This run uses the IHP SG13G2 PDK with a modified .lib file. The gates' delay, capacitance and power values were changed, so the results differ from those of the original IHP SG13G2. The other PDK files (.lef, .gds, wire RC) are unchanged.

--- config.mk ---
export PLATFORM = ihp-sg13g2
export DESIGN_NAME = gray_count_monitor_flat
export DESIGN_NICKNAME = d
export VERILOG_FILES = /design/src/rtl/gray_pkg.sv /design/src/rtl/gray_count_monitor_if.sv /design/src/rtl/gray_sync.sv /design/src/rtl/gray_count_monitor.sv /design/src/flat_wrapper.sv
export SDC_FILE = /design/constraint.sdc
export NUM_CORES = 1
export LEC_CHECK = 0
export BUFFER_PORTS_ARGS = -buffer_cell sg13g2_buf_2
export CAP_MARGIN = 0
export CORE_MARGIN = 20
export CORE_UTILIZATION = 50
export CTS_CLUSTER_DIAMETER = 80
export DETAILED_ROUTE_END_ITERATION = 8
export LIB_FILES = /design/modified/sg13g2_stdcell_typ_1p20V_25C.lib
export PLACE_DENSITY_LB_ADDON = 0.1
export SLEW_MARGIN = 20
export SYNTH_ARGS = -nofsm -noshare
export SYNTH_HDL_FRONTEND = slang
export SYNTH_SLANG_ARGS = --single-unit
--- constraint.sdc ---
create_clock -name i_clk -period 2 [get_ports i_clk]
set_input_delay 0.1 -clock i_clk [delete_from_list [all_inputs] [get_ports i_clk]]
set_output_delay 0.1 -clock i_clk [all_outputs]
set_load 0.02 [all_outputs]
--- src/rtl/gray_pkg.sv ---
// Purpose: shared definitions for the Gray counter and its monitor: FSM state encodings,
//          Gray/binary conversion and a popcount helper.
// Ports:   none (package).
// Conversion helpers work on MAX_W-bit values; callers zero-extend narrower codes, which
// leaves the low bits of the result unchanged.
package gray_pkg;

  localparam int unsigned MAX_W = 32;

  typedef enum logic [1:0] {
    ST_ACQUIRE = 2'd0,
    ST_TRACK   = 2'd1,
    ST_ERROR   = 2'd2
  } state_e;

  function automatic logic [MAX_W-1:0] gray2bin(input logic [MAX_W-1:0] g);
    logic [MAX_W-1:0] b;
    b = g;
    for (int i = MAX_W - 2; i >= 0; i--) begin
      b[i] = b[i+1] ^ g[i];
    end
    return b;
  endfunction

  function automatic logic [MAX_W-1:0] bin2gray(input logic [MAX_W-1:0] b);
    return b ^ (b >> 1);
  endfunction

  function automatic logic [5:0] popcount(input logic [MAX_W-1:0] v);
    logic [5:0] n;
    n = '0;
    for (int i = 0; i < int'(MAX_W); i++) begin
      n = n + {5'd0, v[i]};
    end
    return n;
  endfunction

endpackage

--- src/rtl/gray_count_monitor_if.sv ---
// Purpose: signal bundle between the Gray count monitor and its consumer.
// Ports (signals):
//   gray_in   W          Gray code from the upstream counter (asynchronous to clk)
//   clear     1          synchronous clear of err/stall/err_count
//   bin_out   W          decoded binary value of the last sampled code
//   step      1          one-cycle pulse per accepted +1 transition
//   err       1          sticky illegal-transition flag
//   stall     1          counter stopped advancing
//   state     2          monitor FSM state
//   err_count ERR_CNT_W  saturating error count, only when GRAY_MON_ERR_CNT_EN is defined
// Modports: master = side driving gray_in/clear, slave = the monitor.
interface gray_count_monitor_if #(
  parameter int unsigned W = 8
`ifdef GRAY_MON_ERR_CNT_EN
  , parameter int unsigned ERR_CNT_W = 8
`endif
);

  logic [W-1:0] gray_in;
  logic         clear;
  logic [W-1:0] bin_out;
  logic         step;
  logic         err;
  logic         stall;
  logic [1:0]   state;
`ifdef GRAY_MON_ERR_CNT_EN
  logic [ERR_CNT_W-1:0] err_count;
`endif

  modport master (
    output gray_in, clear,
    input  bin_out, step, err, stall, state
`ifdef GRAY_MON_ERR_CNT_EN
    , input err_count
`endif
  );

  modport slave (
    input  gray_in, clear,
    output bin_out, step, err, stall, state
`ifdef GRAY_MON_ERR_CNT_EN
    , output err_count
`endif
  );

endinterface

--- src/rtl/gray_sync.sv ---
// Purpose: STAGES-deep flop chain bringing a Gray code into the local clock domain. Gray code
//          changes one bit at a time, so a multi-bit synchroniser is safe here.
// Ports:
//   i_clk    clock
//   i_reset  asynchronous active-high reset
//   i_d      asynchronous W-bit input
//   o_q      synchronised W-bit output (last stage)
module gray_sync #(
  parameter int unsigned W      = 8,
  parameter int unsigned STAGES = 2
) (
  input  logic         i_clk,
  input  logic         i_reset,
  input  logic [W-1:0] i_d,
  output logic [W-1:0] o_q
);

  logic [STAGES-1:0][W-1:0] r_chain;

  always_ff @(posedge i_clk or posedge i_reset) begin
    if (i_reset) begin
      r_chain <= '0;
    end else begin
      r_chain <= {r_chain[STAGES-2:0], i_d};
    end
  end

  assign o_q = r_chain[STAGES-1];

endmodule

--- src/rtl/gray_count_monitor.sv ---
// Purpose: monitors a free-running Gray counter from another clock domain. Synchronises and
//          decodes the code, pulses step on each +1 transition, flags illegal transitions
//          (sticky err) and raises stall when the code stops changing.
// Optional feature: define GRAY_MON_ERR_CNT_EN to add the saturating err_count output.
// Ports:
//   i_clk    clock, all logic on its rising edge
//   i_reset  asynchronous active-high reset
//   io_bus   gray_count_monitor_if.slave (gray_in, clear in; bin_out, step, err, stall,
//            state, optional err_count out)
module gray_count_monitor
  import gray_pkg::*;
#(
  parameter int unsigned W            = 8,
  parameter int unsigned SYNC_STAGES  = 2,
  parameter int unsigned STALL_CYCLES = 2**27
`ifdef GRAY_MON_ERR_CNT_EN
  , parameter int unsigned ERR_CNT_W  = 8
`endif
) (
  input logic                 i_clk,
  input logic                 i_reset,
  gray_count_monitor_if.slave io_bus
);

  localparam int unsigned STALL_W = $clog2(STALL_CYCLES + 1);
  localparam logic [STALL_W-1:0] STALL_MAX = STALL_W'(STALL_CYCLES);
  // ACQUIRE lasts SYNC_STAGES+1 cycles: the chain fills, then the code is latched.
  localparam logic [2:0] ACQ_LAST = 3'(SYNC_STAGES);

  logic [W-1:0]       w_gs;
  logic [W-1:0]       w_diff;
  logic [W-1:0]       w_b_new;
  logic [W-1:0]       w_b_old;
  logic [W-1:0]       w_b_inc;
  logic               w_change;
  logic               w_valid;

  state_e             r_state, w_state_d;
  logic [2:0]         r_acq_cnt, w_acq_cnt_d;
  logic [W-1:0]       r_g_prev, w_g_prev_d;
  logic [W-1:0]       r_bin, w_bin_d;
  logic               r_step, w_step_d;
  logic               r_err, w_err_d;
  logic               r_stall, w_stall_d;
  logic [STALL_W-1:0] r_stall_cnt, w_stall_cnt_d;
`ifdef GRAY_MON_ERR_CNT_EN
  logic [ERR_CNT_W-1:0] r_err_cnt, w_err_cnt_d;
`endif

  gray_sync #(
    .W      (W),
    .STAGES (SYNC_STAGES)
  ) u_sync (
    .i_clk   (i_clk),
    .i_reset (i_reset),
    .i_d     (io_bus.gray_in),
    .o_q     (w_gs)
  );

  assign w_diff   = w_gs ^ r_g_prev;
  assign w_b_new  = W'(gray2bin(MAX_W'(w_gs)));
  assign w_b_old  = W'(gray2bin(MAX_W'(r_g_prev)));
  assign w_b_inc  = w_b_old + W'(1);
  assign w_change = |w_diff;
  assign w_valid  = (popcount(MAX_W'(w_diff)) == 6'd1) && (w_b_new == w_b_inc);

  always_comb begin
    w_state_d     = r_state;
    w_acq_cnt_d   = r_acq_cnt;
    w_g_prev_d    = r_g_prev;
    w_bin_d       = r_bin;
    w_step_d      = 1'b0;
    w_err_d       = r_err;
    w_stall_d     = r_stall;
    w_stall_cnt_d = r_stall_cnt;
`ifdef GRAY_MON_ERR_CNT_EN
    w_err_cnt_d   = r_err_cnt;
`endif

    unique case (r_state)
      ST_ACQUIRE: begin
        if (r_acq_cnt == ACQ_LAST) begin
          w_g_prev_d = w_gs;
          w_bin_d    = w_b_new;
          w_state_d  = ST_TRACK;
        end else begin
          w_acq_cnt_d = r_acq_cnt + 3'd1;
        end
      end
      ST_TRACK, ST_ERROR: begin
        // Clear is applied first so a simultaneous illegal transition overrides it.
        if (io_bus.clear) begin
          w_err_d       = 1'b0;
          w_stall_d     = 1'b0;
          w_stall_cnt_d = '0;
          w_state_d     = ST_TRACK;
`ifdef GRAY_MON_ERR_CNT_EN
          w_err_cnt_d   = '0;
`endif
        end
        if (!w_change) begin
          if (!io_bus.clear && (r_stall_cnt != STALL_MAX)) begin
            w_stall_cnt_d = r_stall_cnt + STALL_W'(1);
          end
          if (w_stall_cnt_d == STALL_MAX) begin
            w_stall_d = 1'b1;
          end
        end else begin
          // Resync to the new code on any change, legal or not.
          w_g_prev_d    = w_gs;
          w_bin_d       = w_b_new;
          w_stall_cnt_d = '0;
          w_stall_d     = 1'b0;
          if (w_valid) begin
            w_step_d = 1'b1;
          end else begin
            w_err_d   = 1'b1;
            w_state_d = ST_ERROR;
`ifdef GRAY_MON_ERR_CNT_EN
            if (w_err_cnt_d != '1) begin
              w_err_cnt_d = w_err_cnt_d + ERR_CNT_W'(1);
            end
`endif
          end
        end
      end
      default: begin
        w_state_d   = ST_ACQUIRE;
        w_acq_cnt_d = '0;
      end
    endcase
  end

  always_ff @(posedge i_clk or posedge i_reset) begin
    if (i_reset) begin
      r_state     <= ST_ACQUIRE;
      r_acq_cnt   <= '0;
      r_g_prev    <= '0;
      r_bin       <= '0;
      r_step      <= 1'b0;
      r_err       <= 1'b0;
      r_stall     <= 1'b0;
      r_stall_cnt <= '0;
`ifdef GRAY_MON_ERR_CNT_EN
      r_err_cnt   <= '0;
`endif
    end else begin
      r_state     <= w_state_d;
      r_acq_cnt   <= w_acq_cnt_d;
      r_g_prev    <= w_g_prev_d;
      r_bin       <= w_bin_d;
      r_step      <= w_step_d;
      r_err       <= w_err_d;
      r_stall     <= w_stall_d;
      r_stall_cnt <= w_stall_cnt_d;
`ifdef GRAY_MON_ERR_CNT_EN
      r_err_cnt   <= w_err_cnt_d;
`endif
    end
  end

  assign io_bus.bin_out = r_bin;
  assign io_bus.step    = r_step;
  assign io_bus.err     = r_err;
  assign io_bus.stall   = r_stall;
  assign io_bus.state   = r_state;
`ifdef GRAY_MON_ERR_CNT_EN
  assign io_bus.err_count = r_err_cnt;
`endif

endmodule

--- src/flat_wrapper.sv ---
// flat-port wrapper written by rule: the top's interface ports become plain ports
module gray_count_monitor_flat import gray_pkg::*;
#(
  parameter int unsigned W            = 8,
  parameter int unsigned SYNC_STAGES  = 2,
  parameter int unsigned STALL_CYCLES = 2**27

)
  (i_clk, i_reset, io_bus_gray_in, io_bus_clear, io_bus_bin_out, io_bus_step, io_bus_err, io_bus_stall, io_bus_state);
  gray_count_monitor_if #(.W(W)) io_bus_i ();
  input logic i_clk;
  input logic i_reset;
  input wire logic [$bits(io_bus_i.gray_in)-1:0] io_bus_gray_in;
  input wire logic [$bits(io_bus_i.clear)-1:0] io_bus_clear;
  output wire logic [$bits(io_bus_i.bin_out)-1:0] io_bus_bin_out;
  output wire logic [$bits(io_bus_i.step)-1:0] io_bus_step;
  output wire logic [$bits(io_bus_i.err)-1:0] io_bus_err;
  output wire logic [$bits(io_bus_i.stall)-1:0] io_bus_stall;
  output wire logic [$bits(io_bus_i.state)-1:0] io_bus_state;
  assign io_bus_i.gray_in = io_bus_gray_in;
  assign io_bus_i.clear = io_bus_clear;
  assign io_bus_bin_out = io_bus_i.bin_out;
  assign io_bus_step = io_bus_i.step;
  assign io_bus_err = io_bus_i.err;
  assign io_bus_stall = io_bus_i.stall;
  assign io_bus_state = io_bus_i.state;
  gray_count_monitor #(.W(W), .SYNC_STAGES(SYNC_STAGES), .STALL_CYCLES(STALL_CYCLES)) u_core (.i_clk(i_clk), .i_reset(i_reset), .io_bus(io_bus_i));
endmodule
--- ihp-sg13g2_excerpts/config.mk ---
# Some lines of ihp-sg13g2/config.mk
# The design's config.mk overrides what is set with ?=.
export DONT_USE_CELLS += \
sg13g2_lgcp_1 \
sg13g2_sighold \
sg13g2_slgcp_1 \
sg13g2_dfrbp_2
export IO_PLACER_V ?= Metal2
export IO_PLACER_H ?= Metal3
export CORE_MARGIN ?= 17.5
export PLACE_DENSITY ?= 0.65
export MIN_ROUTING_LAYER    ?= Metal2
export MAX_ROUTING_LAYER    ?= Metal5
--- ihp-sg13g2_excerpts/tech.lef ---
# Some lines of ihp-sg13g2/lef/sg13g2_tech.lef
LAYER Metal1
  TYPE ROUTING ;
  DIRECTION HORIZONTAL ;
  PITCH 0.42 ;
  WIDTH 0.16 ;
END Metal1
LAYER Metal2
  TYPE ROUTING ;
  DIRECTION VERTICAL ;
  PITCH 0.48 ;
  WIDTH 0.20 ;
END Metal2
LAYER Metal3
  TYPE ROUTING ;
  DIRECTION HORIZONTAL ;
  PITCH 0.42 ;
  WIDTH 0.20 ;
END Metal3
LAYER Metal4
  TYPE ROUTING ;
  DIRECTION VERTICAL ;
  PITCH 0.48 ;
  WIDTH 0.20 ;
END Metal4
LAYER Metal5
  TYPE ROUTING ;
  DIRECTION HORIZONTAL ;
  PITCH 0.42 ;
  WIDTH 0.20 ;
END Metal5
# Some lines of ihp-sg13g2/lef/sg13g2_stdcell.lef
SITE CoreSite
  CLASS CORE ;
  SIZE 0.48 BY 3.78 ;
END CoreSite
--- ihp-sg13g2_excerpts/setRC.tcl ---
# Some lines of ihp-sg13g2/setRC.tcl
# kohm/um and pF/um, for estimates until the routed wires are extracted.
set_layer_rc -layer Metal2 -resistance 2.53519E-03 -capacitance 1.69121E-04
set_layer_rc -layer Metal3 -resistance 1.54329E-03 -capacitance 1.82832E-04
set_layer_rc -layer Metal4 -resistance 6.31424E-04 -capacitance 1.66454E-04
set_layer_rc -layer Metal5 -resistance 6.84051E-04 -capacitance 8.57431E-05
set_wire_rc -signal -resistance 2.07259E-03 -capacitance 1.73072E-04
set_wire_rc -clock -resistance 2.48603E-03 -capacitance 1.44812E-04
--- ihp-sg13g2_excerpts/modified/cells.lib ---
/* modified .lib: these are not the original PDK's values */
/* An excerpt, not the whole library; the values are the modified ones that the flow read. Cells:
   for some kinds of gate, the type with the most total area after synthesis of the first run. Some
   cells of the worst setup path after layout of the first run are included. Some of that path's
   arcs have their delay table, with only the index points near the path's slews and loads. The
   other tables are samples, cut to their first index points. Everything else is left out. */
/* /design/modified/sg13g2_stdcell_typ_1p20V_25C.lib (modified) */
library (sg13g2_stdcell_typ_1p20V_25C) {
  delay_model : table_lookup;
  capacitive_load_unit (1,pf);
  leakage_power_unit : "1pW";
  time_unit : "1ns";
  voltage_unit : "1V";
  nom_voltage : 1.2;
  power_lut_template (POWER_7x7ds1) {
    variable_1 : input_transition_time;
    variable_2 : total_output_net_capacitance;
  }
  lu_table_template (TIMING_DELAY_7x7ds1) {
    variable_1 : input_net_transition;
    variable_2 : total_output_net_capacitance;
  }
  power_lut_template (passive_POWER_7x1ds1) {
    variable_1 : input_transition_time;
  }
  cell (sg13g2_a21oi_1) {
    area : 9.072;
    cell_leakage_power : 128.214;
    pin (Y) {
      direction : "output";
      function : "!((A1*A2)+B1)";
      max_capacitance : 0.3;
      timing () {
        related_pin : "A1";
        timing_sense : negative_unate;
        timing_type : combinational;
        cell_rise (TIMING_DELAY_7x7ds1) {
          index_1 ("0.0186, 0.0966");
          index_2 ("0.001, 0.0234");
          values ( \
            "0.041281, 0.157259", \
            "0.0639301, 0.185823" \
          );
        }
      }
    }
    pin (A1) {
      direction : "input";
      capacitance : 0.00394824;
    }
    pin (A2) {
      direction : "input";
      capacitance : 0.00399483;
    }
    pin (B1) {
      direction : "input";
      capacitance : 0.00377056;
    }
  }
  cell (sg13g2_and2_1) {
    area : 9.072;
    cell_leakage_power : 90.8226;
    pin (X) {
      direction : "output";
      function : "(A*B)";
      max_capacitance : 0.3;
    }
    pin (A) {
      direction : "input";
      capacitance : 0.00310192;
    }
    pin (B) {
      direction : "input";
      capacitance : 0.00309407;
    }
  }
  cell (sg13g2_and4_1) {
    area : 14.5152;
    pin (X) {
      direction : "output";
      function : "(A*B*C*D)";
      max_capacitance : 0.3;
      timing () {
        related_pin : "C";
        timing_sense : positive_unate;
        timing_type : combinational;
        cell_rise (TIMING_DELAY_7x7ds1) {
          index_1 ("0.0966, 0.174, 0.3294");
          index_2 ("0.001, 0.0234");
          values ( \
            "0.180384, 0.272238", \
            "0.204117, 0.297234", \
            "0.241484, 0.338075" \
          );
        }
      }
    }
    pin (A) {
      direction : "input";
      capacitance : 0.00289112;
    }
    pin (B) {
      direction : "input";
      capacitance : 0.00304486;
    }
    pin (C) {
      direction : "input";
      capacitance : 0.00303925;
    }
    pin (D) {
      direction : "input";
      capacitance : 0.00304896;
    }
  }
  cell (sg13g2_buf_1) {
    area : 7.2576;
    cell_leakage_power : 65.087;
    pin (X) {
      direction : "output";
      function : "A";
      max_capacitance : 0.3;
      timing () {
        related_pin : "A";
        timing_sense : positive_unate;
        timing_type : combinational;
        cell_rise (TIMING_DELAY_7x7ds1) {
          index_1 ("0.0186, 0.0966, 0.174");
          index_2 ("0.001, 0.0234");
          values ( \
            "0.0367787, 0.0853331", \
            "0.061401, 0.110429", \
            "0.0768031, 0.126376" \
          );
        }
      }
    }
    pin (A) {
      direction : "input";
      capacitance : 0.00303294;
    }
  }
  cell (sg13g2_dfrbpq_1) {
    area : 48.9888;
    cell_leakage_power : 362.466;
    pin (Q) {
      direction : "output";
      function : "IQ";
      max_capacitance : 0.3;
      timing () {
        related_pin : "CLK";
        timing_sense : non_unate;
        timing_type : rising_edge;
        cell_rise (TIMING_DELAY_7x7ds1) {
          index_1 ("0.0186, 0.0966");
          index_2 ("0.039, 0.0648");
          values ( \
            "0.182762, 0.232352", \
            "0.209162, 0.258506" \
          );
        }
      }
    }
    pin (CLK) {
      direction : "input";
      capacitance : 0.00310204;
      internal_power () {
        rise_power (passive_POWER_7x1ds1) {
          index_1 ("0.0186, 0.0966, 0.174");
          values ( \
            "0.0141399, 0.0136454, 0.0136792" \
          );
        }
      }
    }
    pin (D) {
      direction : "input";
      capacitance : 0.00158997;
    }
    pin (RESET_B) {
      direction : "input";
      capacitance : 0.00569706;
    }
    ff (IQ,IQN) {
      clear : "RESET_B'";
      clocked_on : "CLK";
      next_state : "D";
    }
  }
  cell (sg13g2_inv_1) {
    area : 5.4432;
    cell_leakage_power : 37.1719;
    pin (Y) {
      direction : "output";
      function : "!(A)";
      max_capacitance : 0.3;
      timing () {
        related_pin : "A";
        timing_sense : negative_unate;
        timing_type : combinational;
        cell_rise (TIMING_DELAY_7x7ds1) {
          index_1 ("0.0186, 0.0966");
          index_2 ("0.001, 0.0234, 0.039");
          values ( \
            "0.0240607, 0.0993294, 0.14992", \
            "0.0466051, 0.149033, 0.20164" \
          );
        }
      }
    }
    pin (A) {
      direction : "input";
      capacitance : 0.00392841;
    }
  }
  cell (sg13g2_mux2_1) {
    area : 18.144;
    cell_leakage_power : 305.46;
    pin (X) {
      direction : "output";
      function : "(!S*A0)+(S*A1)";
      max_capacitance : 0.3;
      timing () {
        related_pin : "A0";
        timing_sense : positive_unate;
        timing_type : combinational;
        cell_rise (TIMING_DELAY_7x7ds1) {
          index_1 ("0.0186, 0.0966, 0.174");
          index_2 ("0.001, 0.0234, 0.039");
          values ( \
            "0.0544337, 0.103091, 0.133675", \
            "0.0789026, 0.127789, 0.15844", \
            "0.0955535, 0.145055, 0.175805" \
          );
        }
      }
    }
    pin (A0) {
      direction : "input";
      capacitance : 0.00364252;
    }
    pin (A1) {
      direction : "input";
      capacitance : 0.00377884;
    }
    pin (S) {
      direction : "input";
      capacitance : 0.00661591;
    }
  }
  cell (sg13g2_nand2_1) {
    area : 7.2576;
    cell_leakage_power : 96.6823;
    pin (Y) {
      direction : "output";
      function : "!(A*B)";
      max_capacitance : 0.3;
    }
    pin (A) {
      direction : "input";
      capacitance : 0.00363627;
    }
    pin (B) {
      direction : "input";
      capacitance : 0.00375243;
    }
  }
  cell (sg13g2_nand3_1) {
    area : 9.072;
    pin (Y) {
      direction : "output";
      function : "!(A*B*C)";
      max_capacitance : 0.3;
      timing () {
        related_pin : "B";
        timing_sense : negative_unate;
        timing_type : combinational;
        cell_fall (TIMING_DELAY_7x7ds1) {
          index_1 ("0.0966, 0.174");
          index_2 ("0.001, 0.0234, 0.039");
          values ( \
            "0.0642337, 0.180683, 0.256393", \
            "0.0781139, 0.206235, 0.283268" \
          );
        }
      }
    }
    pin (A) {
      direction : "input";
      capacitance : 0.00362851;
    }
    pin (B) {
      direction : "input";
      capacitance : 0.00379196;
    }
    pin (C) {
      direction : "input";
      capacitance : 0.00375375;
    }
  }
  cell (sg13g2_nor4_1) {
    area : 10.8864;
    cell_leakage_power : 109.738;
    pin (Y) {
      direction : "output";
      function : "!(A+B+C+D)";
      max_capacitance : 0.3;
    }
    pin (A) {
      direction : "input";
      capacitance : 0.00382304;
    }
    pin (B) {
      direction : "input";
      capacitance : 0.00384384;
    }
    pin (C) {
      direction : "input";
      capacitance : 0.00380458;
    }
    pin (D) {
      direction : "input";
      capacitance : 0.00362572;
    }
  }
  cell (sg13g2_nor4_2) {
    area : 21.7728;
    pin (Y) {
      direction : "output";
      function : "!(A+B+C+D)";
      max_capacitance : 0.6;
      timing () {
        related_pin : "A";
        timing_sense : negative_unate;
        timing_type : combinational;
        cell_rise (TIMING_DELAY_7x7ds1) {
          index_1 ("0.174, 0.3294, 0.6408");
          index_2 ("0.001, 0.0468, 0.078");
          values ( \
            "0.174778, 0.492086, 0.703273", \
            "0.200568, 0.53121, 0.743088", \
            "0.230549, 0.596962, 0.815605" \
          );
        }
      }
    }
    pin (A) {
      direction : "input";
      capacitance : 0.00737137;
    }
    pin (B) {
      direction : "input";
      capacitance : 0.00731796;
    }
    pin (C) {
      direction : "input";
      capacitance : 0.00726024;
    }
    pin (D) {
      direction : "input";
      capacitance : 0.00708348;
    }
  }
  cell (sg13g2_o21ai_1) {
    area : 9.072;
    cell_leakage_power : 87.3816;
    pin (Y) {
      direction : "output";
      function : "!((A1+A2)*B1)";
      max_capacitance : 0.3;
      timing () {
        related_pin : "A2";
        timing_sense : negative_unate;
        timing_type : combinational;
        cell_rise (TIMING_DELAY_7x7ds1) {
          index_1 ("0.0186, 0.0966");
          index_2 ("0.001, 0.0234");
          values ( \
            "0.068426, 0.253146", \
            "0.10284, 0.294831" \
          );
        }
      }
      internal_power () {
        related_pin : "B1";
        rise_power (POWER_7x7ds1) {
          index_1 ("0.0186, 0.0966");
          index_2 ("0.001, 0.0234");
          values ( \
            "0.00255469, 0.00332939", \
            "0.00232333, 0.00297335" \
          );
        }
      }
    }
    pin (A1) {
      direction : "input";
      capacitance : 0.00306811;
    }
    pin (A2) {
      direction : "input";
      capacitance : 0.00303995;
    }
    pin (B1) {
      direction : "input";
      capacitance : 0.00292076;
    }
  }
  cell (sg13g2_or2_1) {
    area : 9.072;
    cell_leakage_power : 124.087;
    pin (X) {
      direction : "output";
      function : "(A+B)";
      max_capacitance : 0.3;
      timing () {
        related_pin : "A";
        timing_sense : positive_unate;
        timing_type : combinational;
        cell_rise (TIMING_DELAY_7x7ds1) {
          index_1 ("0.0186, 0.0966, 0.174");
          index_2 ("0.001, 0.0234");
          values ( \
            "0.0394567, 0.0856387", \
            "0.0654713, 0.11202", \
            "0.0822479, 0.129405" \
          );
        }
      }
    }
    pin (A) {
      direction : "input";
      capacitance : 0.00261688;
    }
    pin (B) {
      direction : "input";
      capacitance : 0.00243495;
    }
  }
  cell (sg13g2_xnor2_1) {
    area : 14.5152;
    cell_leakage_power : 122.703;
    pin (Y) {
      direction : "output";
      function : "!(A^B)";
      max_capacitance : 0.3;
      timing () {
        related_pin : "A";
        timing_sense : non_unate;
        timing_type : combinational;
        cell_rise (TIMING_DELAY_7x7ds1) {
          index_1 ("0.0186, 0.0966");
          index_2 ("0.001, 0.0234");
          values ( \
            "0.0484125, 0.165909", \
            "0.0729246, 0.194539" \
          );
        }
      }
      internal_power () {
        related_pin : "B";
        rise_power (POWER_7x7ds1) {
          index_1 ("0.0186, 0.0966, 0.174");
          index_2 ("0.001, 0.0234, 0.039");
          values ( \
            "0.0129661, 0.0129122, 0.012618", \
            "0.0124165, 0.0126734, 0.012611", \
            "0.0124256, 0.0126962, 0.0126065" \
          );
        }
      }
    }
    pin (A) {
      direction : "input";
      capacitance : 0.00652128;
    }
    pin (B) {
      direction : "input";
      capacitance : 0.00590244;
    }
  }
}
# results with the modified .lib
[Use of the excerpt's cells after synthesis of the first run]
Instances and area
  dfrbpq_1: count 67, total area 3282.2 sq um
  o21ai_1: count 59, total area 535.2 sq um
  xnor2_1: count 22, total area 319.3 sq um
  nand2_1: count 43, total area 312.1 sq um
  mux2_1: count 17, total area 308.4 sq um
  nor4_1: count 21, total area 228.6 sq um
  a21oi_1: count 20, total area 181.4 sq um
  nand3_1: count 13, total area 117.9 sq um
  buf_1: count 9, total area 65.3 sq um
  inv_1: count 12, total area 65.3 sq um
  and2_1: count 7, total area 63.5 sq um
  and4_1: count 3, total area 43.5 sq um
  or2_1: count 3, total area 27.2 sq um
  nor4_2: count 1, total area 21.8 sq um
  other types (15): count 70, total area 758.3 sq um
  total: count 367, total area 6330.3 sq um

[Cell delays on the worst setup path of the routed design of the first run]
Loads are pin plus wire capacitance. Wire resistance can move a delay away from a plain table lookup.
Start of the path
  path kind: register to register
  clock arrival at the launching flip-flop: 0.2671 ns
Arcs
  dfrbpq_1: pins CLK->Q, transitions rise->rise, input wire delay 0.0000 ns, input slew 0.0247 ns, fanout 8, load capacitance 0.0411 pF, cell delay 0.1887 ns, arrival at the output 0.4558 ns
  and4_1: pins B->X, transitions rise->rise, input wire delay 0.0003 ns, input slew 0.1184 ns, fanout 7, load capacitance 0.0338 pF, cell delay 0.3056 ns, arrival at the output 0.7617 ns
  nand3_1: pins B->Y, transitions rise->fall, input wire delay 0.0004 ns, input slew 0.1688 ns, fanout 4, load capacitance 0.0230 pF, cell delay 0.2020 ns, arrival at the output 0.9642 ns
  nor4_2: pins A->Y, transitions fall->rise, input wire delay 0.0002 ns, input slew 0.1745 ns, fanout 4, load capacitance 0.0185 pF, cell delay 0.2959 ns, arrival at the output 1.2603 ns
  and4_1: pins C->X, transitions rise->rise, input wire delay 0.0003 ns, input slew 0.2433 ns, fanout 3, load capacitance 0.0134 pF, cell delay 0.2730 ns, arrival at the output 1.5336 ns
  nand4_1: pins C->Y, transitions rise->fall, input wire delay 0.0001 ns, input slew 0.0873 ns, fanout 3, load capacitance 0.0115 pF, cell delay 0.1516 ns, arrival at the output 1.6853 ns
  nor2b_1: pins B_N->Y, transitions fall->fall, input wire delay 0.0001 ns, input slew 0.1334 ns, fanout 1, load capacitance 0.0035 pF, cell delay 0.1236 ns, arrival at the output 1.8090 ns
  o21ai_1: pins A2->Y, transitions fall->rise, input wire delay 0.0000 ns, input slew 0.0321 ns, fanout 1, load capacitance 0.0038 pF, cell delay 0.0978 ns, arrival at the output 1.9069 ns
  o21ai_1: pins B1->Y, transitions rise->fall, input wire delay 0.0000 ns, input slew 0.0898 ns, fanout 1, load capacitance 0.0038 pF, cell delay 0.0746 ns, arrival at the output 1.9815 ns
At the end point
  arrival time: 1.9816 ns
  data required time: 2.1784 ns
  slack: 0.1969 ns

# results with the modified .lib
==> results of run 1 <==
## synthesized netlist by cell type (3+ instances only)
cell type / n
buf_1: 9
dfrbpq_1: 67
buf_2: 3
and2_1: 7
mux2_1: 17
inv_1: 12
and3_1: 5
nand4_1: 7
nand2b_1: 8
nor3_1: 5
a21o_1: 4
and4_1: 3
or2_1: 3
xor2_1: 9
a21oi_1: 20
nor2_1: 10
nor4_1: 21
a22oi_1: 4
nand3_1: 13
xnor2_1: 22
o21ai_1: 59
nand2_1: 43
nor2b_1: 7
## worst min path at each step
| stage | from | to |
|---|---|---|
| global placement | u_core.u_sync.r_chain[3] | u_core.u_sync.o_q[3] |
| floorplan | io_bus_gray_in[0] | u_core.u_sync.r_chain[0] |
| detailed placement | u_core.u_sync.r_chain[3] | u_core.u_sync.o_q[3] |
| global route | io_bus_clear | u_core.io_bus.state[1] |
| CTS | io_bus_clear | u_core.io_bus.state[1] |
| finish | io_bus_clear | u_core.io_bus.state[1] |
## through the flow
| stage | instances | power [mW] |
|---|---|---|
| floorplan | 367 | 2.95 |
| global placement | 405 | 3.07 |
| detailed placement | 405 | 3.08 |
| CTS | 443 | 4.40 |
| global route | 443 | 4.51 |
| finish | 443 | 4.38 |
## routing by layer
metal | routed length (um) | global-route usage | up-vias
Metal1 | - | - | 1497
Metal2 | 5280 | 0.152 | 1278
Metal3 | 4850 | 0.103 | 47
Metal4 | 178 | 0 | 0
Metal5 | 0 | 0 | -
## power by group through the flow
stage / logic, mW / clock network [mW] / registers [mW]
2_1_floorplan: 0.373 / 0 / 2.58
3_3_place_gp: 0.506 / 0 / 2.56
3_5_place_dp: 0.517 / 0 / 2.56
4_1_cts: 0.530 / 1.33 / 2.55
5_1_grt: 0.567 / 1.39 / 2.56
6_report: 0.527 / 1.31 / 2.55
## worst register-to-register path: cells and delay by family, from the launching register on
family	cells	stage delay, ns
and+or+nand+nor	6	1.35
DFF	1	0.19
AOI/OAI and AO/OA	2	0.17
## flip-flops by register name (all words and copies together) (netlist names)
| register | cells |
|---|---|
| u_core.u_sync.r_chain | 8 |
| u_core.io_bus.step | 1 |
| u_core.io_bus.stall | 1 |
| u_core.io_bus.state | 2 |
| u_core.io_bus.bin_out | 7 |
| u_core.u_sync.o_q | 8 |
| u_core.r_g_prev | 8 |
| u_core.io_bus.err | 1 |
| u_core.r_acq_cnt | 3 |
| u_core.r_stall_cnt | 28 |
## cell type report
class	instances	share of cell area
repair buffers	60	0.0756
inverters	12	0.00899
clock buffers	30	0.0701
flip-flops and latches	67	0.452
multi-input cells	274	0.394
## logic make-up (layout without fill, tap and decap cells)
kind of cell,Yosys count,after routing,share of synthesized area
AND/OR/NAND/NOR,138,138,0.202
flip-flops,67,67,0.518
AO/OA/AOI/OAI,88,88,0.130
buffers and inverters,26,102,0.0295
XOR/XNOR,31,31,0.0711
multiplexers,17,17,0.0487
==> results.cfg, run 1 <==
[detailed_routing]
via_per_inst = 6.37
routed-via-count = 2822
dr.pass1.iters = 4
routed_wl_mm = 10.3
routedWlPerCell_um = 23.3
drc = 0
drt_iter0_drc = 117
ant_nets = 0

[sta]
setup_ws_ns = 0.197
whs_ns = 0.0355
slew_viol_final = 0
finalCritPeriodShare = 0.902
fin_worst_skew_ns = 0.00681
drv_fanout = 1
fin_setup_tns_ns = 0
tightest_slew_ns = 0.400
period_needed_ns = 1.80
maxSlewHeadroom = 0.841
setup_viol = 0
max_clock_freq_ghz = 0.555
finalHoldViolCount = 0
rsz0062_at_grt = no

[power]
p_int_mw = 3.60
p_clk_frac = 0.299
switching_power_mw = 0.782
p_comb_frac = 0.120
sequentialPowerShare = 0.581
p_per_area_mw_per_mm2 = 603
swShare = 0.179
power_leakage_nw = 380
ir_worst_vdd_mv = 6.61

[setup_path]
rrSetupSlack_ns = 0.20
arrival_ns = 1.98
end_kind = flop
regToRegStartpoint = u_core.r_stall_cnt[0]
path_buf_inv = 0
cp_max_fo = 8
r2r_end = u_core.r_stall_cnt[27]
path_delay_family = simple AND/OR/NAND/NOR gates
crit_required_ns = 2.18
crit_start = u_core.r_stall_cnt[0]
slowest_delay_ns = 0.31
crit_path_end = u_core.r_stall_cnt[27]
slowest_stage = and4_1
criticalPathCategory = flop to flop
crit_cells = 8
r2r_cells = 8
startpoint_type = flop
crit_chain = and4_1, nand3_1, nor4_2, and4_1, nand4_1, nor2b_1, o21ai_1, o21ai_1

[cts]
clkSinkCount = 67
cts_root_buf = buf_4
numCtsBuffers = 17
post-cts-setup-buffers = 0
cts_tree = done
post_cts_resized = 0
cts.clk_slew.worst_paths_ns = 0.02
cts_buffer_depth = 2
cts_hold_buf = 8
ctsHtreeMaxLevel = 4
clk_latency_ns = 0.27

[floorplanning]
die_h_um = 153
fp.dieW_um = 153
core_area_mm2 = 0.0123
boundaryPins = 24
die_area_mm2 = 0.0233
tapcell.inserted = 0
rows = 29
initial_core_util = 0.514

[final_layout]
multi_input_area_mm2 = 0.00286
n_fill_cell = 661
final_cell_area_mm2 = 0.00727
diodes = 0
fin_util = 0.590
regArea_mm2 = 0.00328
final_common_cell = dfrbpq_1
synthToLayoutAreaGrowth_pct = 14.8
nets = 443
drive_gt1_frac = 0.129
final_cell_mix = dfrbpq_1 (67), o21ai_1 (59), nand2_1 (43), buf_2 (36), buf_1 (29)

[grt]
grt_usage = 0.0625
grt_max_degree = 17
antenna_found_initial = 0
grt-ovfl-total = 0
grt_pass1_vias = 2855
grt_pass1_wl_mm = 17.0

[place]
dpl-instance-area_mm2 = 0.00663
pre_cts_slack_ns = 0.215
io_buffers = 23
gp_congestion = 0.483
dpl.hpwl_mm = 7.58

[synthesis]
synth_nets = 378
synth-main-ff-cell = dfrbpq_1
synth_top_area_cell = dfrbpq_1
ys_seq_area_frac = 0.518
synth_cell_type_count = 29
synthCells = 367
synth_area_leaders = dfrbpq_1 (52%), o21ai_1 (8.5%), xnor2_1 (5.0%)
netlist_area_mm2 = 0.00633
ys_ff_latch = 67
syn_area_per_cell_um2 = 17.2
yosysTopAreaCellShare = 0.518
yosysWarnings = 1

[outcome]
violations = fanout limit
outcome = finished with violations

[hold_path]
min_path_type = input pin to flop
holdPathStages = 3

[job]
max_cap_violations = 0
No activity file was read; power rests on OpenSTA's default activity.
==> run 2: changes to the inputs <==
--- a/config.mk
+++ b/config.mk
@@ -8,8 +8,8 @@
 export BUFFER_PORTS_ARGS = -buffer_cell sg13g2_buf_2
 export CAP_MARGIN = 0
 export CORE_MARGIN = 20
-export CORE_UTILIZATION = 50
-export CTS_CLUSTER_DIAMETER = 80
+export CORE_UTILIZATION = 44
+export CTS_CLUSTER_DIAMETER = 120
 export DETAILED_ROUTE_END_ITERATION = 8
 export LIB_FILES = /design/modified/sg13g2_stdcell_typ_1p20V_25C.lib
 export PLACE_DENSITY_LB_ADDON = 0.1
# results with the modified .lib
==> run 2 against run 1 <==
Net effect: the run still ends with fanout limit unresolved; via count is 0.28% higher; cell count is 0.23% lower; flip-flop and latch count stayed put; first-iteration DRC count is 38% higher; design area hardly changed; power is 0.20% higher; hold slack worse by 0.0028 ns; clock skew is 0.00098 ns lower; die area is 10% higher; core utilization is 7.2 points lower; critical endpoint unchanged.
==> results.cfg, run 2 (synthesis gave the netlist of run 1 again) <==
[outcome]
outcome = finished with violations
violations = fanout limit

[power]
power_leakage_nw = 504
p_comb_frac = 0.120
swShare = 0.180
p_clk_frac = 0.301
p_per_area_mw_per_mm2 = 604
ir_worst_vdd_mv = 7.88
sequentialPowerShare = 0.579
switching_power_mw = 0.789
p_int_mw = 3.60

[setup_path]
path_buf_inv = 0
startpoint_type = flop
criticalPathCategory = flop to flop
crit_required_ns = 2.19
slowest_stage = and4_1
arrival_ns = 1.99
slowest_delay_ns = 0.30
cp_max_fo = 8
end_kind = flop
path_delay_family = simple AND/OR/NAND/NOR gates
crit_chain = and4_1, nand3_1, nor4_2, and4_1, nand4_1, nor2b_1, o21ai_1, o21ai_1

[floorplanning]
boundaryPins = 24
tapcell.inserted = 0
initial_core_util = 0.452
rows = 31
die_h_um = 160
core_area_mm2 = 0.0140
fp.dieW_um = 160
die_area_mm2 = 0.0256

[final_layout]
final_cell_mix = dfrbpq_1 (67), o21ai_1 (59), nand2_1 (43), buf_2 (38), buf_1 (26)
final_cell_area_mm2 = 0.00726
fin_util = 0.519
n_fill_cell = 797
synthToLayoutAreaGrowth_pct = 14.8
final_common_cell = dfrbpq_1
drive_gt1_frac = 0.133
nets = 442
top_register = u_core.r_stall_cnt
diodes = 0
largest_reg_flops = 28

[cts]
numCtsBuffers = 17
cts_hold_buf = 8
ctsHtreeMaxLevel = 4
clk_latency_ns = 0.28
cts_root_buf = buf_4
cts_buffer_depth = 2
cts.clk_slew.worst_paths_ns = 0.03
clkSinkCount = 67
post-cts-setup-buffers = 0
post_cts_resized = 0
cts_tree = done

[sta]
finalHoldViolCount = 0
max_clock_freq_ghz = 0.555
maxSlewHeadroom = 0.836
rsz0062_at_grt = no
period_needed_ns = 1.80
finalCritPeriodShare = 0.901
fin_worst_skew_ns = 0.00583
slew_viol_final = 0
setup_ws_ns = 0.198
fin_setup_tns_ns = 0
drv_fanout = 1
tightest_slew_ns = 0.412
setup_viol = 0

[detailed_routing]
ant_nets = 0
routedWlPerCell_um = 23.6
drt_iter0_drc = 162
routed_wl_mm = 10.4
wl_metal4_um = 249
top_layer = Metal4
wl_metal3_mm = 4.98
wl_metal2_mm = 5.20
dr.pass1.iters = 4
routed-via-count = 2830
via_per_inst = 6.40
drc = 0

[job]
max_cap_violations = 0

[place]
io_buffers = 23
gp_congestion = 0.483
pre_cts_slack_ns = 0.185
dpl.hpwl_mm = 7.63
dpl-instance-area_mm2 = 0.00662

[grt]
grt_pass1_wl_mm = 17.5
antenna_found_initial = 0
grt_pass1_vias = 2878
grt_usage = 0.0593
grt_max_degree = 17
grt-ovfl-total = 0

[hold_path]
min_path_type = input pin to flop
run 2: cell types whose count changed in the layout (fill, tap and decap cells not counted), sizes merged:
cell,before,now
buf,82,81
run 2: per-stage QoR:
stage / hold WS (ns) / power, mW / instances
3_5_place_dp: 0.126 / 3.08 / 404
4_1_cts: 0.0205 / 4.42 / 442
2_1_floorplan: 0.122 / 2.95 / 367
6_report: 0.0327 / 4.39 / 442
5_1_grt: 0.0277 / 4.53 / 442
3_3_place_gp: 0.126 / 3.07 / 404
run 2: cell type report:
| class | count | area (um2) | share of cell area |
|---|---|---|---|
| clock buffer | 30 | 510 | 0.0702 |
| timing repair buffer | 59 | 546 | 0.0752 |
| sequential | 67 | 3280 | 0.452 |
| inverter | 12 | 65.3 | 0.00899 |
| multi-input combinational | 274 | 2860 | 0.394 |
run 2: per-layer routing:
layer / up-vias / global-route usage
Metal1: 1502 / -
Metal2: 1290 / 0.145
Metal3: 38 / 0.0971
Metal4: 0 / 0
Metal5: - / 0
run 2: power groups by stage:
| stage | logic [mW] | clock network (mW) | registers [mW] |
|---|---|---|---|
| finish | 0.528 | 1.32 | 2.54 |
| detailed placement | 0.517 | 0 | 2.56 |
| global route | 0.574 | 1.40 | 2.56 |
| floorplan | 0.373 | 0 | 2.58 |
| global placement | 0.508 | 0 | 2.56 |
| CTS | 0.531 | 1.34 | 2.55 |
run 2: worst paths after layout:
kind                            slack (ns)                      from                        to  depth (start not counted)
worst max-delay path                  0.20     u_core.r_stall_cnt[0]    u_core.r_stall_cnt[27]                          8
worst min-delay path                  0.03              io_bus_clear    u_core.io_bus.state[1]                          3
worst max register to register        0.20     u_core.r_stall_cnt[0]    u_core.r_stall_cnt[27]                          8
worst min register to register        0.13  u_core.u_sync.r_chain[4]      u_core.u_sync.o_q[4]                          0
max in group asynchronous             1.34                   i_reset        u_core.io_bus.step                          5
min in group asynchronous             0.17                   i_reset  u_core.u_sync.r_chain[7]                          2
run 2: worst reg2reg max path, stage delays in order (launching register included):
cell and delay, ns:
dfrbpq_1 0.20, and4_1 0.30, nand3_1 0.21, nor4_2 0.29, and4_1 0.28, nand4_1 0.15
nor2b_1 0.13, o21ai_1 0.10, o21ai_1 0.07
==> run 3: changes to the inputs <==
==> constraint.sdc (replaced) <==
create_clock -name i_clk -period 2 [get_ports i_clk]
set_input_delay 0.3 -clock i_clk [delete_from_list [all_inputs] [get_ports i_clk]]
set_output_delay 0.3 -clock i_clk [all_outputs]
set_load 0.02 [all_outputs]
# results with the modified .lib
==> run 3 against run 2 <==
Net effect: the flow still finishes with violations (fanout limit); global-route usage down 0.15 points; first-iteration DRC count is 17% lower; critical path depth unchanged; clock skew is 0.0010 ns higher; power shrank 0.56%; critical path type unchanged; largest power group unchanged; highest routed layer unchanged.
==> results.cfg, run 3 (synthesis gave the netlist of run 1 again) <==
[detailed_routing]
dr.pass1.iters = 4
ant_nets = 0
via_per_inst = 6.36
drt_iter0_drc = 134
routedWlPerCell_um = 23.6
drc = 0
routed_wl_mm = 10.3
routed-via-count = 2771

[setup_path]
arrival_ns = 1.98
crit_chain = and4_1, nand3_1, nor4_2, and4_1, nand4_1, nor2b_1, o21ai_1, o21ai_1
slowest_stage = and4_1
cp_max_fo = 8
slowest_delay_ns = 0.30
end_kind = flop
criticalPathCategory = flop to flop
startpoint_type = flop
crit_required_ns = 2.18

[final_layout]
nets = 436
top_register = u_core.r_stall_cnt
drive_gt1_frac = 0.133
synthToLayoutAreaGrowth_pct = 12.9
regArea_mm2 = 0.00328
n_fill_cell = 809
diodes = 0
final_cell_mix = dfrbpq_1 (67), o21ai_1 (59), nand2_1 (43), buf_2 (37), buf_1 (29)
multi_input_area_mm2 = 0.00286
largest_reg_flops = 28
final_common_cell = dfrbpq_1

[grt]
grt-ovfl-total = 0
grt_pass1_vias = 2794
antenna_found_initial = 0
grt_max_degree = 17
grt_pass1_wl_mm = 17.2
grt_usage = 0.0577

[sta]
drv_fanout = 1
period_needed_ns = 1.80
rsz0062_at_grt = no
setup_viol = 0
whs_ns = 0.0892
tightest_slew_ns = 0.397
finalCritPeriodShare = 0.900
setup_ws_ns = 0.199
slew_viol_final = 0
fin_setup_tns_ns = 0
maxSlewHeadroom = 0.842
max_clock_freq_ghz = 0.555
finalHoldViolCount = 0
fin_worst_skew_ns = 0.00684

[cts]
cts.clk_slew.worst_paths_ns = 0.02
numCtsBuffers = 17
post-cts-setup-buffers = 0
ctsHtreeMaxLevel = 4
cts_buffer_depth = 2
cts_tree = done
cts_root_buf = buf_4
cts_hold_buf = 0
post_cts_resized = 0
clk_latency_ns = 0.27
clkSinkCount = 67

[floorplanning]
die_h_um = 160
initial_core_util = 0.452
fp.dieW_um = 160
tapcell.inserted = 0
rows = 31
core_area_mm2 = 0.0140
boundaryPins = 24
die_area_mm2 = 0.0256

[place]
gp_congestion = 0.482
dpl.hpwl_mm = 7.54
io_buffers = 23
pre_cts_slack_ns = 0.192

[job]
max_cap_violations = 0

[outcome]
violations = fanout limit
outcome = finished with violations

[power]
p_per_area_mw_per_mm2 = 611
power_leakage_nw = 512
ir_worst_vdd_mv = 11.9
power_mw = 4.37

[hold_path]
min_path_type = input pin to flop
-- run 3: cell count changes in the layout (fill, tap and decap cells not counted), sizes merged --
cell         delta
dlygate4sd3     -8
buf             +2
-- run 3: critical path, delay by kind of cell (launching register included) --
family          cells  cell delay, ns
compound gates      2            0.17
flops               1            0.19
simple gates        6            1.36
-- run 3: metal layers --
layer   global-route usage  part of all wire  vias to the layer above  wire [um]
Metal4                   0             0.014                        0        147
Metal2               0.140              0.50                     1254       5150
Metal1                   -                 -                     1489          -
Metal5                   0                 0                        -          0
Metal3              0.0962              0.49                       28       4990
-- run 3: path summary, 6_finish.rpt --
| check | cells after the start | startpoint | slack, ns | end |
|---|---|---|---|---|
| min in group asynchronous | 2 | i_reset | 0.33 | u_core.u_sync.r_chain[5] |
| max reg2reg | 8 | u_core.r_stall_cnt[0] | 0.20 | u_core.r_stall_cnt[27] |
| min | 1 | io_bus_gray_in[2] | 0.09 | u_core.u_sync.r_chain[2] |
| max | 8 | u_core.r_stall_cnt[0] | 0.20 | u_core.r_stall_cnt[27] |
| min reg2reg | 0 | u_core.u_sync.r_chain[1] | 0.13 | u_core.u_sync.o_q[1] |
| max in group asynchronous | 5 | i_reset | 1.20 | u_core.io_bus.state[1] |
-- run 3: through the flow --
step,std cells,util,area [um2]
after global routing,436,0.510,7150
after detailed placement,406,0.474,6640
after global placement,406,0.474,6640
after floorplan,367,-,6330
after CTS,436,0.510,7150
final,436,0.510,7150
-- run 3: power breakdown --
part | switching (mW) | internal, mW
sequential | 0.0678 | 2.48
clock | 0.446 | 0.862
combinational | 0.261 | 0.252
-- run 3: cell type report --
| class | instances | share of cell area |
|---|---|---|
| Sequential cell | 67 | 0.459 |
| Multi-Input combinational cell | 274 | 0.400 |
| Clock buffer | 30 | 0.0713 |
| Timing Repair Buffer | 53 | 0.0599 |
| Inverter | 12 | 0.00914 |
